--- src/rtl/sram_ctrl_if.sv ---
// Pipeline-side and SRAM-pin signals of the data-memory controller, bundled
// so the controller and its environment connect through one port.
interface sram_ctrl_if #(
    parameter int SRAM_ADDR_WIDTH = 18
);
    logic                       rd_en;
    logic                       wr_en;
    logic [31:0]                address;
    logic [31:0]                write_data;
    logic [31:0]                read_data;
    logic                       ready;
    logic [SRAM_ADDR_WIDTH-1:0] sram_addr;
    logic                       sram_we_n;
    logic [15:0]                sram_dq_out;
    logic                       sram_dq_oe;
    logic [15:0]                sram_dq_in;

    // Environment side: the pipeline registers plus the SRAM chip.
    modport master (
        output rd_en, wr_en, address, write_data, sram_dq_in,
        input  read_data, ready, sram_addr, sram_we_n, sram_dq_out, sram_dq_oe
    );

    modport slave (
        input  rd_en, wr_en, address, write_data, sram_dq_in,
        output read_data, ready, sram_addr, sram_we_n, sram_dq_out, sram_dq_oe
    );
endinterface

--- src/rtl/sram_ctrl.sv ---
// Sequences each 32-bit load/store as two 16-bit SRAM phases (low half, then
// high half) and holds ready low so the pipeline freezes until the access ends.
module sram_ctrl #(
    parameter int ADDR_BASE       = 1024,
    parameter int SRAM_ADDR_WIDTH = 18,
    parameter int WAIT_CYCLES     = 2
) (
    input logic         clk,
    input logic         rst,
    sram_ctrl_if.slave  bus
);
    localparam int         WORD_W = SRAM_ADDR_WIDTH - 1;
    localparam logic [3:0] LAST   = 4'(WAIT_CYCLES - 1);

    typedef enum logic [1:0] {IDLE, LOW, HIGH, DONE} state_t;
    typedef enum logic {OP_READ, OP_WRITE} op_t;

    state_t            state;
    state_t            state_next;
    op_t               op;
    logic [3:0]        count;
    logic [WORD_W-1:0] word;
    logic [31:0]       wdata;
    logic [31:0]       read_data;
    logic              req;
    logic              last;

    assign req           = bus.rd_en | bus.wr_en;
    assign last          = (count == LAST);
    assign bus.read_data = read_data;

    // NOTE: clocked state uses non-blocking assignments only, so every flop
    // samples pre-edge values regardless of statement order.
    always_ff @(posedge clk) begin
        if (rst) begin
            state     <= IDLE;
            count     <= '0;
            op        <= OP_READ;
            word      <= '0;
            wdata     <= '0;
            read_data <= '0;
        end else begin
            state <= state_next;
            case (state)
                IDLE: begin
                    count <= '0;
                    if (req) begin
                        op    <= bus.wr_en ? OP_WRITE : OP_READ;
                        wdata <= bus.write_data;
                        // Word index wraps modulo the SRAM size; low addresses wrap too.
                        word  <= WORD_W'((bus.address - 32'(ADDR_BASE)) >> 2);
                    end
                end
                LOW, HIGH: begin
                    count <= last ? '0 : count + 4'd1;
                    if (last && op == OP_READ) begin
                        if (state == LOW) read_data[15:0]  <= bus.sram_dq_in;
                        else              read_data[31:16] <= bus.sram_dq_in;
                    end
                end
                default: count <= '0;
            endcase
        end
    end

    // NOTE: every output gets a default before the case so no path infers a latch.
    always_comb begin
        state_next      = state;
        bus.ready       = 1'b0;
        bus.sram_addr   = '0;
        bus.sram_we_n   = 1'b1;
        bus.sram_dq_out = 16'h0000;
        bus.sram_dq_oe  = 1'b0;
        case (state)
            IDLE: begin
                bus.ready = ~req;
                if (req) state_next = LOW;
            end
            LOW: begin
                bus.sram_addr  = {word, 1'b0};
                bus.sram_we_n  = (op != OP_WRITE);
                bus.sram_dq_oe = (op == OP_WRITE);
                if (op == OP_WRITE) bus.sram_dq_out = wdata[15:0];
                if (last) state_next = HIGH;
            end
            HIGH: begin
                bus.sram_addr  = {word, 1'b1};
                bus.sram_we_n  = (op != OP_WRITE);
                bus.sram_dq_oe = (op == OP_WRITE);
                if (op == OP_WRITE) bus.sram_dq_out = wdata[31:16];
                if (last) state_next = DONE;
            end
            DONE: begin
                bus.ready  = 1'b1;
                state_next = IDLE;
            end
            default: state_next = IDLE;
        endcase
    end
endmodule

--- src/flat_wrapper.sv ---
// flat-port wrapper written by rule: the top's interface ports become plain ports
module sram_ctrl_flat 
#(
    parameter int ADDR_BASE       = 1024,
    parameter int SRAM_ADDR_WIDTH = 18,
    parameter int WAIT_CYCLES     = 2
)
  (clk, rst, bus_rd_en, bus_wr_en, bus_address, bus_write_data, bus_sram_dq_in, bus_read_data, bus_ready, bus_sram_addr, bus_sram_we_n, bus_sram_dq_out, bus_sram_dq_oe);
  sram_ctrl_if #(.SRAM_ADDR_WIDTH(SRAM_ADDR_WIDTH)) bus_i ();
  input logic clk;
  input logic rst;
  input wire logic [$bits(bus_i.rd_en)-1:0] bus_rd_en;
  input wire logic [$bits(bus_i.wr_en)-1:0] bus_wr_en;
  input wire logic [$bits(bus_i.address)-1:0] bus_address;
  input wire logic [$bits(bus_i.write_data)-1:0] bus_write_data;
  input wire logic [$bits(bus_i.sram_dq_in)-1:0] bus_sram_dq_in;
  output wire logic [$bits(bus_i.read_data)-1:0] bus_read_data;
  output wire logic [$bits(bus_i.ready)-1:0] bus_ready;
  output wire logic [$bits(bus_i.sram_addr)-1:0] bus_sram_addr;
  output wire logic [$bits(bus_i.sram_we_n)-1:0] bus_sram_we_n;
  output wire logic [$bits(bus_i.sram_dq_out)-1:0] bus_sram_dq_out;
  output wire logic [$bits(bus_i.sram_dq_oe)-1:0] bus_sram_dq_oe;
  assign bus_i.rd_en = bus_rd_en;
  assign bus_i.wr_en = bus_wr_en;
  assign bus_i.address = bus_address;
  assign bus_i.write_data = bus_write_data;
  assign bus_i.sram_dq_in = bus_sram_dq_in;
  assign bus_read_data = bus_i.read_data;
  assign bus_ready = bus_i.ready;
  assign bus_sram_addr = bus_i.sram_addr;
  assign bus_sram_we_n = bus_i.sram_we_n;
  assign bus_sram_dq_out = bus_i.sram_dq_out;
  assign bus_sram_dq_oe = bus_i.sram_dq_oe;
  sram_ctrl #(.ADDR_BASE(ADDR_BASE), .SRAM_ADDR_WIDTH(SRAM_ADDR_WIDTH), .WAIT_CYCLES(WAIT_CYCLES)) u_core (.clk(clk), .rst(rst), .bus(bus_i));
endmodule
--- config.mk ---
export PLATFORM = ihp-sg13g2
export DESIGN_NAME = sram_ctrl_flat
export DESIGN_NICKNAME = d
export VERILOG_FILES = /design/src/rtl/sram_ctrl_if.sv /design/src/rtl/sram_ctrl.sv /design/src/flat_wrapper.sv
export SDC_FILE = /design/constraint.sdc
export NUM_CORES = 1
export LEC_CHECK = 0
export BUFFER_PORTS_ARGS = -buffer_cell sg13g2_buf_4
export CAP_MARGIN = 5
export CORE_ASPECT_RATIO = 0.6
export CORE_UTILIZATION = 33
export CTS_CLUSTER_SIZE = 5
export DETAILED_ROUTE_END_ITERATION = 10
export PLACE_DENSITY = 0.56
export RECOVER_POWER = 50
export SYNTH_ARGS = -nofsm -noshare
export SYNTH_HDL_FRONTEND = slang
export SYNTH_SLANG_ARGS = --single-unit
--- constraint.sdc ---
create_clock -name clk -period 1.4 [get_ports clk]
set_clock_uncertainty 0.05 [all_clocks]
set_input_delay 0.28 -clock clk [delete_from_list [all_inputs] [get_ports clk]]
set_output_delay 0.28 -clock clk [all_outputs]
set_load 0.03 [all_outputs]
==> results.toml, run 1 <==
[critical_path]
slowest_delay_ns = 0.19
cpMostUsedCell = "buf_8"
r2r_start = "u_core.state[1]"
rr_worst_depth = 10
worst-path-stages = 5
critical_path_peak_fanout = 8
required_ns = 1.07
crit_arrival_ns = 1.13
worst-path-buf-inv = 2
reg2reg_to = "u_core.word[3]"
r2r_setup_slack_ns = 0.07
cp-end-kind = "output pin"
cp_top_family = "simple AND/OR/NAND/NOR gates"
path_class = "reg -> out"
crit_chain = "nor2b_2, or2_2, buf_8, and2_1, buf_8"
crit_start = "u_core.state[1]"
cp-start-kind = "register"
cp_slowest_cell = "dfrbpq_2"
endpoint = "bus_sram_addr[5]"

[status]
status = "complete, but fails checks"
violations = "max-fanout violations, negative setup slack"

[floorplan]
taps = 0
die_x_um = 234.8
io-pin-count = 153
dieArea_um2 = 36370
start_util_pct = 33.87
row_count = 31
die_y_um = 154.9
fp.coreArea_um2 = 23340

[drt]
wirelength_mm = 18.37
vias_per_cell = 4.955
dr.first_iter.drc_count = 149
wire_per_inst_um = 24.53
drc_errors = 0
vias = 3711
ant_nets = 0
drtPass1Iterations = 4

[layout]
fin_util_pct = 50.25
nets = 827
diodes = 0
multi_input_area_um2 = 3075
n_fill_cell = 1362
area_delta_synth_final_pct = 48.38
drive_above_1_share_pct = 28.44
regArea_um2 = 4315

[timing]
worstMarginPinSlew_ns = 0.2446
drv_slew = 0
setup_slack_ns = -0.05682
max_freq_ghz = 0.6864
rsz0062_at_grt = "yes"
maxSlewHeadroom_pct = 90.25
hold_viol = 0
drv_fanout = 1
fin_crit_ns = 1.457
setup_violations = 29
period_share_pct = 104.1
tns_ns = -0.8991

[clock_network]
cts_tree = "done"
cts_buffers = 17
clock_latency_ns = 0.30
cts.clk_slew.worst_paths_ns = 0.03
htreeDepth = 4
root_buffer = "buf_8"
cts_max_path_buffers = 2
clock_sinks = 88

[flow_run]
drv_cap = 0

[pwr]
p_total_mw = 6.936
max-vdd-ir-drop_v = 0.006122
powerDensity_nw_per_um2 = 591.3
p_leak_nw = 813.8

[synthesis]
synth-seq-cells = 88
synth_area_leaders = "dfrbpq_1, nand2_1, a21oi_1"
syn_avg_cell_area_um2 = 17.04
synth_top_cell_area_share_pct = 54.54
yosys_warnings = 1
yosysMostFrequentCell = "nand2_1"
synth_top_area_cell = "dfrbpq_1"
syn-instance-count = 464
synth_area_um2 = 7905
synth_ff_type = "dfrbpq_1"
ys_types = 33
synthTopCellsByCount = "nand2_1, dfrbpq_1, a21oi_1, nor2_1, nand2_2"
ys_seq_area_share_pct = 54.54

[worst_hold_path]
hold_class = "in -> reg"

[global_route]
grt_pass1_wl_mm = 28.30
grt-ovfl-total = 0
grt_pass1_vias = 4195
grtUsageTotal_pct = 6.888
antenna_found_initial = 0
grt_max_degree = 17

[place]
routabilityCongestion = 0.5362
port_buffers = 137
dp_hpwl_mm = 14.87
==> worst min-delay path by stage <==
stage | start | end | slack, ns | depth (start not counted)
global placement | u_core.word[2] | u_core.word[2] | 0.23 | 2
detailed placement | u_core.word[1] | u_core.word[1] | 0.24 | 2
global route | bus_sram_dq_in[6] | u_core.bus.read_data[22] | 0.08 | 3
floorplan | u_core.word[9] | u_core.word[9] | 0.22 | 2
finish | bus_write_data[4] | u_core.wdata[4] | 0.10 | 3
CTS | bus_sram_dq_in[6] | u_core.bus.read_data[6] | 0.08 | 3
==> metrics by stage <==
stage / cells / setup slack, ns / area (µm²) / hold WS [ns]
after CTS: 745 / -0.1029 / 11810 / 0.08053
after detailed placement: 709 / 0.06575 / 10570 / 0.2397
after floorplan: 551 / 0.04825 / 8537 / 0.2221
final: 749 / -0.05682 / 11730 / 0.1031
after global routing: 749 / -0.1576 / 11730 / 0.08180
after global placement: 709 / 0.07600 / 10570 / 0.2342
==> state kept, by name (all words and copies together) (netlist names) <==
name and cells:
u_core.bus.read_data 32, u_core.count 4, u_core.op 1, u_core.state 2
u_core.wdata 32, u_core.word 17
==> layout make-up <==
cell class,instances,area share (%)
clock inverters,8,0.3712
multi-input cells,335,26.22
inverters,4,0.2166
repair buffers,209,24.58
clock buffers,17,6.388
tie cells,88,5.445
flip-flops and latches,88,36.78
==> cell usage in the layout, fill, tap and decap left out, drive strengths merged, types with 2 or more instances in the layout <==
cell type / instances
nor3: 6
nand2b: 2
nor2: 26
o21ai: 7
dfrbpq: 88
buf: 226
and4: 2
a21oi: 81
nor2b: 5
nand2: 151
xnor2: 5
and2: 18
a22oi: 17
nor4: 2
nand4: 2
tiehi: 88
inv: 12
xor2: 5
==> report_power, final <==
| group | switching, mW | internal, mW |
|---|---|---|
| registers | 0.0462 | 3.58 |
| clock network | 0.809 | 1.73 |
| logic | 0.388 | 0.385 |
| total | 1.24 | 5.69 |
==> cells by family after synthesis <==
logic type / after synthesis / synth area share, %
buffers and inverters: 40 / 6.955
multiplexers: 1 / 0.2295
flip-flops: 88 / 54.54
AO/OA/AOI/OAI: 107 / 13.95
XOR/XNOR: 10 / 1.836
other: 1 / 0.09181
AND/OR/NAND/NOR: 217 / 22.40
==> routing by layer <==
metal / routed length [µm] / global-route usage (%) / vias to the layer above
Metal1: - / - / 2076
Metal3: 8449 / 11.65 / 23
Metal4: 67 / 0 / 0
Metal5: 0 / 0 / -
Metal2: 9856 / 16.37 / 1612
==> timing repair <==
item,4_1_cts,5_1_grt
hold buffers,0,0
gates resized for setup,46,25
pin swaps,17,14
endpoints found under the setup margin,35,88
setup buffers,11,5
==> worst register-to-register path: stages, from the launching register on <==
cell and delay (ns):
dfrbpq_2 0.18, buf_2 0.08, buf_1 0.07, nor2_1 0.09, buf_1 0.10, nor2b_2 0.14
buf_8 0.11, buf_1 0.13, buf_8 0.11, nand2_1 0.06, a21oi_1 0.07
(Power assumes the default switching activity.)
==> run 2, diff against run 1 <==
--- a/config.mk
+++ b/config.mk
@@ -11,8 +11,9 @@
 export CORE_UTILIZATION = 33
 export CTS_CLUSTER_SIZE = 5
 export DETAILED_ROUTE_END_ITERATION = 10
-export PLACE_DENSITY = 0.56
+export PLACE_DENSITY = 0.62
 export RECOVER_POWER = 50
+export SLEW_MARGIN = 10
 export SYNTH_ARGS = -nofsm -noshare
 export SYNTH_HDL_FRONTEND = slang
 export SYNTH_SLANG_ARGS = --single-unit
==> results.toml, run 2 (synthesized netlist as in run 1, its figures left out) <==
[critical_path]
cpMostUsedCell = "buf_8"
reg2reg_to = "u_core.wdata[3]"
critical_path_peak_fanout = 8
crit_arrival_ns = 1.13
slowest_delay_ns = 0.19
cp-end-kind = "output pin"
rr_worst_depth = 7
crit_start = "u_core.state[1]"
endpoint = "bus_sram_addr[3]"
cp-start-kind = "register"
r2r_start = "u_core.state[0]"
cp_slowest_cell = "dfrbpq_2"
crit_chain = "nor2b_2, or2_2, buf_8, and2_2, buf_8"
r2r_setup_slack_ns = 0.11
required_ns = 1.07
path_class = "reg -> out"

[floorplan]
dieArea_um2 = 36370
die_x_um = 234.8
taps = 0
row_count = 31
die_y_um = 154.9
io-pin-count = 153
fp.coreArea_um2 = 23340
start_util_pct = 33.87

[global_route]
grtUsagemetal2_pct = 15.80
antenna_found_initial = 0
grt_max_degree = 17
metal3_usage_pct = 11.33
grt_pass1_wl_mm = 27.63
grt_pass1_vias = 4054
grt-ovfl-total = 0
grtUsageTotal_pct = 6.671
grt_busiest_layer = "Metal2"
grtUsagemetal4_pct = 0

[layout]
diodes = 0
n_fill_cell = 1372
drive_above_1_share_pct = 27.11
fin_cells = 745
area_delta_synth_final_pct = 46.59
regArea_um2 = 4315
reg_top3 = "u_core.bus.read_data (32), u_core.wdata (32), u_core.word (17)"
mostFrequentLayoutCells = "nand2_1, tiehi, buf_4, dfrbpq_1, buf_1"
multi_input_area_um2 = 3057
nets = 823
layout_commonest_cell = "nand2_1"

[timing]
max_freq_ghz = 0.6843
setup_slack_ns = -0.06144
worstMarginPinSlew_ns = 0.2950
maxSlewHeadroom_pct = 88.24
fin_crit_ns = 1.461
drv_fanout = 1
rsz0062_at_grt = "yes"
hold_viol = 0
drv_slew = 0
tns_ns = -1.130
setup_violations = 30
period_share_pct = 104.4

[drt]
drc_errors = 0
vias_per_cell = 5.015
wire_per_inst_um = 24.14
dr.first_iter.drc_count = 98
wirelength_mm = 17.98
vias = 3736
drtPass1Iterations = 4
ant_nets = 0

[place]
dp_cells = 708
routabilityCongestion = 0.5265
dp_hpwl_mm = 14.61
port_buffers = 137

[status]
violations = "max-fanout violations, negative setup slack"
status = "complete, but fails checks"

[worst_hold_path]
hold_class = "in -> reg"

[clock_network]
clock_latency_ns = 0.29
htreeDepth = 4
cts.clk_slew.worst_paths_ns = 0.03
cts_max_path_buffers = 2
root_buffer = "buf_8"
cts_buffers = 17
clock_sinks = 88
cts_tree = "done"

[pwr]
max-vdd-ir-drop_v = 0.03061
p_leak_nw = 820.1
powerDensity_nw_per_um2 = 594.4

[flow_run]
drv_cap = 0
[run 2: cell types whose count changed in the layout (fill, tap and decap cells not counted), moves of 3 or more]
cell | before | now
buf_4 | 82 | 86
buf_8 | 40 | 35
and2_1 | 13 | 16
and2_2 | 5 | 2
[run 2: repair_timing]
item | CTS | global route
setup buffers | 10 | 3
gates resized for setup | 40 | 17
hold buffers | 0 | 0
pin swaps | 16 | 17
setup endpoints to repair | 36 | 37
[run 2: metal layers]
metal	up-vias	routed length (µm)	share of wire, %
Metal1	2067	-	-
Metal2	1651	9717	54
Metal3	18	8225	46
Metal4	0	37	0.21
Metal5	-	0	0
[run 2: worst min path at each step]
stage / cells after the start / to / slack (ns) / from
finish: 3 / u_core.bus.read_data[20] / 0.10 / bus_sram_dq_in[4]
global route: 3 / u_core.word[3] / 0.08 / bus_address[5]
CTS: 3 / u_core.bus.read_data[1] / 0.07 / bus_sram_dq_in[1]
detailed placement: 2 / u_core.word[2] / 0.24 / u_core.word[2]
global placement: 2 / u_core.wdata[30] / 0.24 / u_core.wdata[30]
floorplan: 2 / u_core.word[9] / 0.22 / u_core.word[9]
[run 2: metrics by stage]
step | utilization, % | total power [mW] | hold WS, ns | cell area (µm²) | worst slack [ns]
after floorplan | - | 4.036 | 0.2221 | 8537 | 0.04825
after global placement | 45.10 | 4.305 | 0.2364 | 10530 | 0.04626
after detailed placement | 45.10 | 4.320 | 0.2390 | 10530 | 0.006779
after CTS | 50.13 | 6.948 | 0.07132 | 11700 | -0.1151
after global routing | 49.65 | 7.131 | 0.08160 | 11590 | -0.1681
final | 49.65 | 6.888 | 0.1044 | 11590 | -0.06144
[run 2: cell type report]
cell class	count	area share, %
sequential	88	37.23
multi-input combinational	335	26.38
timing repair buffer	205	23.85
clock buffer	17	6.466
tie	88	5.511
clock inverter	8	0.3758
inverter	4	0.1879
[run 2: report_power, final]
group	total [mW]	internal, mW	switching, mW
registers	3.63	3.58	0.0459
clock network	2.52	1.73	0.796
logic	0.740	0.358	0.382
[run 2: critical path: cells and delay by family, from the launching register on]
family | cells | cell delay, ns
simple gates | 3 | 0.45
buf+inv | 2 | 0.19
flops | 1 | 0.19
==> run 3, diff against run 2 <==
--- a/config.mk
+++ b/config.mk
@@ -9,9 +9,11 @@
 export CAP_MARGIN = 5
 export CORE_ASPECT_RATIO = 0.6
 export CORE_UTILIZATION = 33
+export CTS_CLUSTER_DIAMETER = 100
 export CTS_CLUSTER_SIZE = 5
 export DETAILED_ROUTE_END_ITERATION = 10
-export PLACE_DENSITY = 0.62
+export HOLD_SLACK_MARGIN = 0.05
+export PLACE_DENSITY_LB_ADDON = 0.15
 export RECOVER_POWER = 50
 export SLEW_MARGIN = 10
 export SYNTH_ARGS = -nofsm -noshare
==> results.toml, run 3 (synthesized netlist as in run 1, its figures left out) <==
[global_route]
grtUsageTotal_pct = 6.768
grt_max_degree = 17
antenna_found_initial = 0
grt_pass1_vias = 4198
grt-ovfl-total = 0
grt_pass1_wl_mm = 28.29

[timing]
setup_slack_ns = -0.04664
period_share_pct = 103.3
fin_crit_ns = 1.447
worstMarginPinSlew_ns = 0.2893
tns_ns = -0.7175
hold_viol = 0
max_freq_ghz = 0.6913
rsz0062_at_grt = "yes"
drv_fanout = 1
drv_slew = 0
maxSlewHeadroom_pct = 88.46
holdWs_ns = 0.09755
setup_violations = 29

[floorplan]
die_x_um = 234.8
start_util_pct = 33.87
row_count = 31
die_y_um = 154.9
io-pin-count = 153
fp.coreArea_um2 = 23340
dieArea_um2 = 36370
taps = 0

[clock_network]
cts_buffers = 17
clock_sinks = 88
htreeDepth = 4
cts.clk_slew.worst_paths_ns = 0.03
root_buffer = "buf_8"
cts-hold-fix-buffers = 0
cts_tree = "done"
clock_latency_ns = 0.30
cts_max_path_buffers = 2

[layout]
fin_util_pct = 50.25
reg_top3 = "u_core.bus.read_data (32), u_core.wdata (32), u_core.word (17)"
final_area_um2 = 11730
area_delta_synth_final_pct = 48.38
fin_cells = 748
layout_commonest_cell = "nand2_1"
nets = 826
diodes = 0
drive_above_1_share_pct = 28.07
mostFrequentLayoutCells = "nand2_1, tiehi, dfrbpq_1"

[critical_path]
worst-path-stages = 5
endpoint = "bus_sram_addr[6]"
crit_chain = "nor2b_2, or2_2, buf_8, and2_2, buf_8"
required_ns = 1.07
cp-end-kind = "output pin"
crit_arrival_ns = 1.12
slowest_delay_ns = 0.21
cp_slowest_cell = "dfrbpq_2"
cpMostUsedCell = "buf_8"
r2r_start = "u_core.state[0]"
critical_path_peak_fanout = 6
crit_start = "u_core.state[0]"
cp-start-kind = "register"
r2r_setup_slack_ns = 0.09
rr_worst_depth = 7
path_class = "reg -> out"
cp_top_family = "simple AND/OR/NAND/NOR gates"
reg2reg_to = "u_core.wdata[13]"
worst-path-buf-inv = 2

[flow_run]
drv_cap = 0

[status]
violations = "max-fanout violations, negative setup slack"
status = "complete, but fails checks"

[pwr]
p_total_mw = 6.923
p_leak_nw = 817.2
max-vdd-ir-drop_v = 0.006161
powerDensity_nw_per_um2 = 590.2

[drt]
wire_per_inst_um = 24.41
vias_per_cell = 5.099
drtPass1Iterations = 4
ant_nets = 0
dr.first_iter.drc_count = 109
vias = 3814
drc_errors = 0
wirelength_mm = 18.26

[place]
routabilityCongestion = 0.5244
dp_hpwl_mm = 14.74
port_buffers = 137
dp_cells = 708
place_ws_ns = 0.06923
placed_area_um2 = 10490

[worst_hold_path]
hold_class = "in -> reg"
[run 3: repair_timing]
action / 4_1_cts / 5_1_grt
pin swaps: 16 / 7
setup buffers: 10 / 6
gates resized for setup: 62 / 15
endpoints found under the setup margin: 36 / 37
[run 3: how the worst min path moves through the flow]
stage               slack (ns)                startpoint  depth (start not counted)                        to
finish                     0.1        bus_sram_dq_in[14]                          3  u_core.bus.read_data[14]
global route              0.06        bus_sram_dq_in[13]                          3  u_core.bus.read_data[13]
CTS                       0.08         bus_sram_dq_in[0]                          3   u_core.bus.read_data[0]
detailed placement        0.24  u_core.bus.read_data[31]                          2  u_core.bus.read_data[31]
global placement          0.24  u_core.bus.read_data[17]                          2  u_core.bus.read_data[17]
floorplan                 0.22            u_core.word[9]                          2            u_core.word[9]
[run 3: cell type report]
type	instances	area (µm²)
flip-flops and latches	88	4315
tie cells	88	638.7
fillers	1346	11610
repair buffers	208	2878
clock buffers	17	749.3
clock inverters	8	43.55
multi-input cells	335	3083
inverters	4	23.59
[run 3: worst min-delay path: cells and delay by family]
kind | cells | cell delay [ns]
AND/OR/NAND/NOR | 1 | 0.03
buffers and inverters | 1 | 0.06
AO/OA/AOI/OAI | 1 | 0.05
[run 3: metal layers]
metal | global-route usage, % | vias to the layer above | wire (µm)
Metal1 | - | 2076 | -
Metal2 | 16.03 | 1707 | 9824
Metal3 | 11.26 | 31 | 8153
Metal4 | 0.3041 | 0 | 284
Metal5 | 0 | - | 0
[run 3: where the power goes]
group	internal (mW)	switching [mW]
clock	1.73	0.802
sequential	3.58	0.0458
combinational	0.381	0.387
total	5.69	1.23
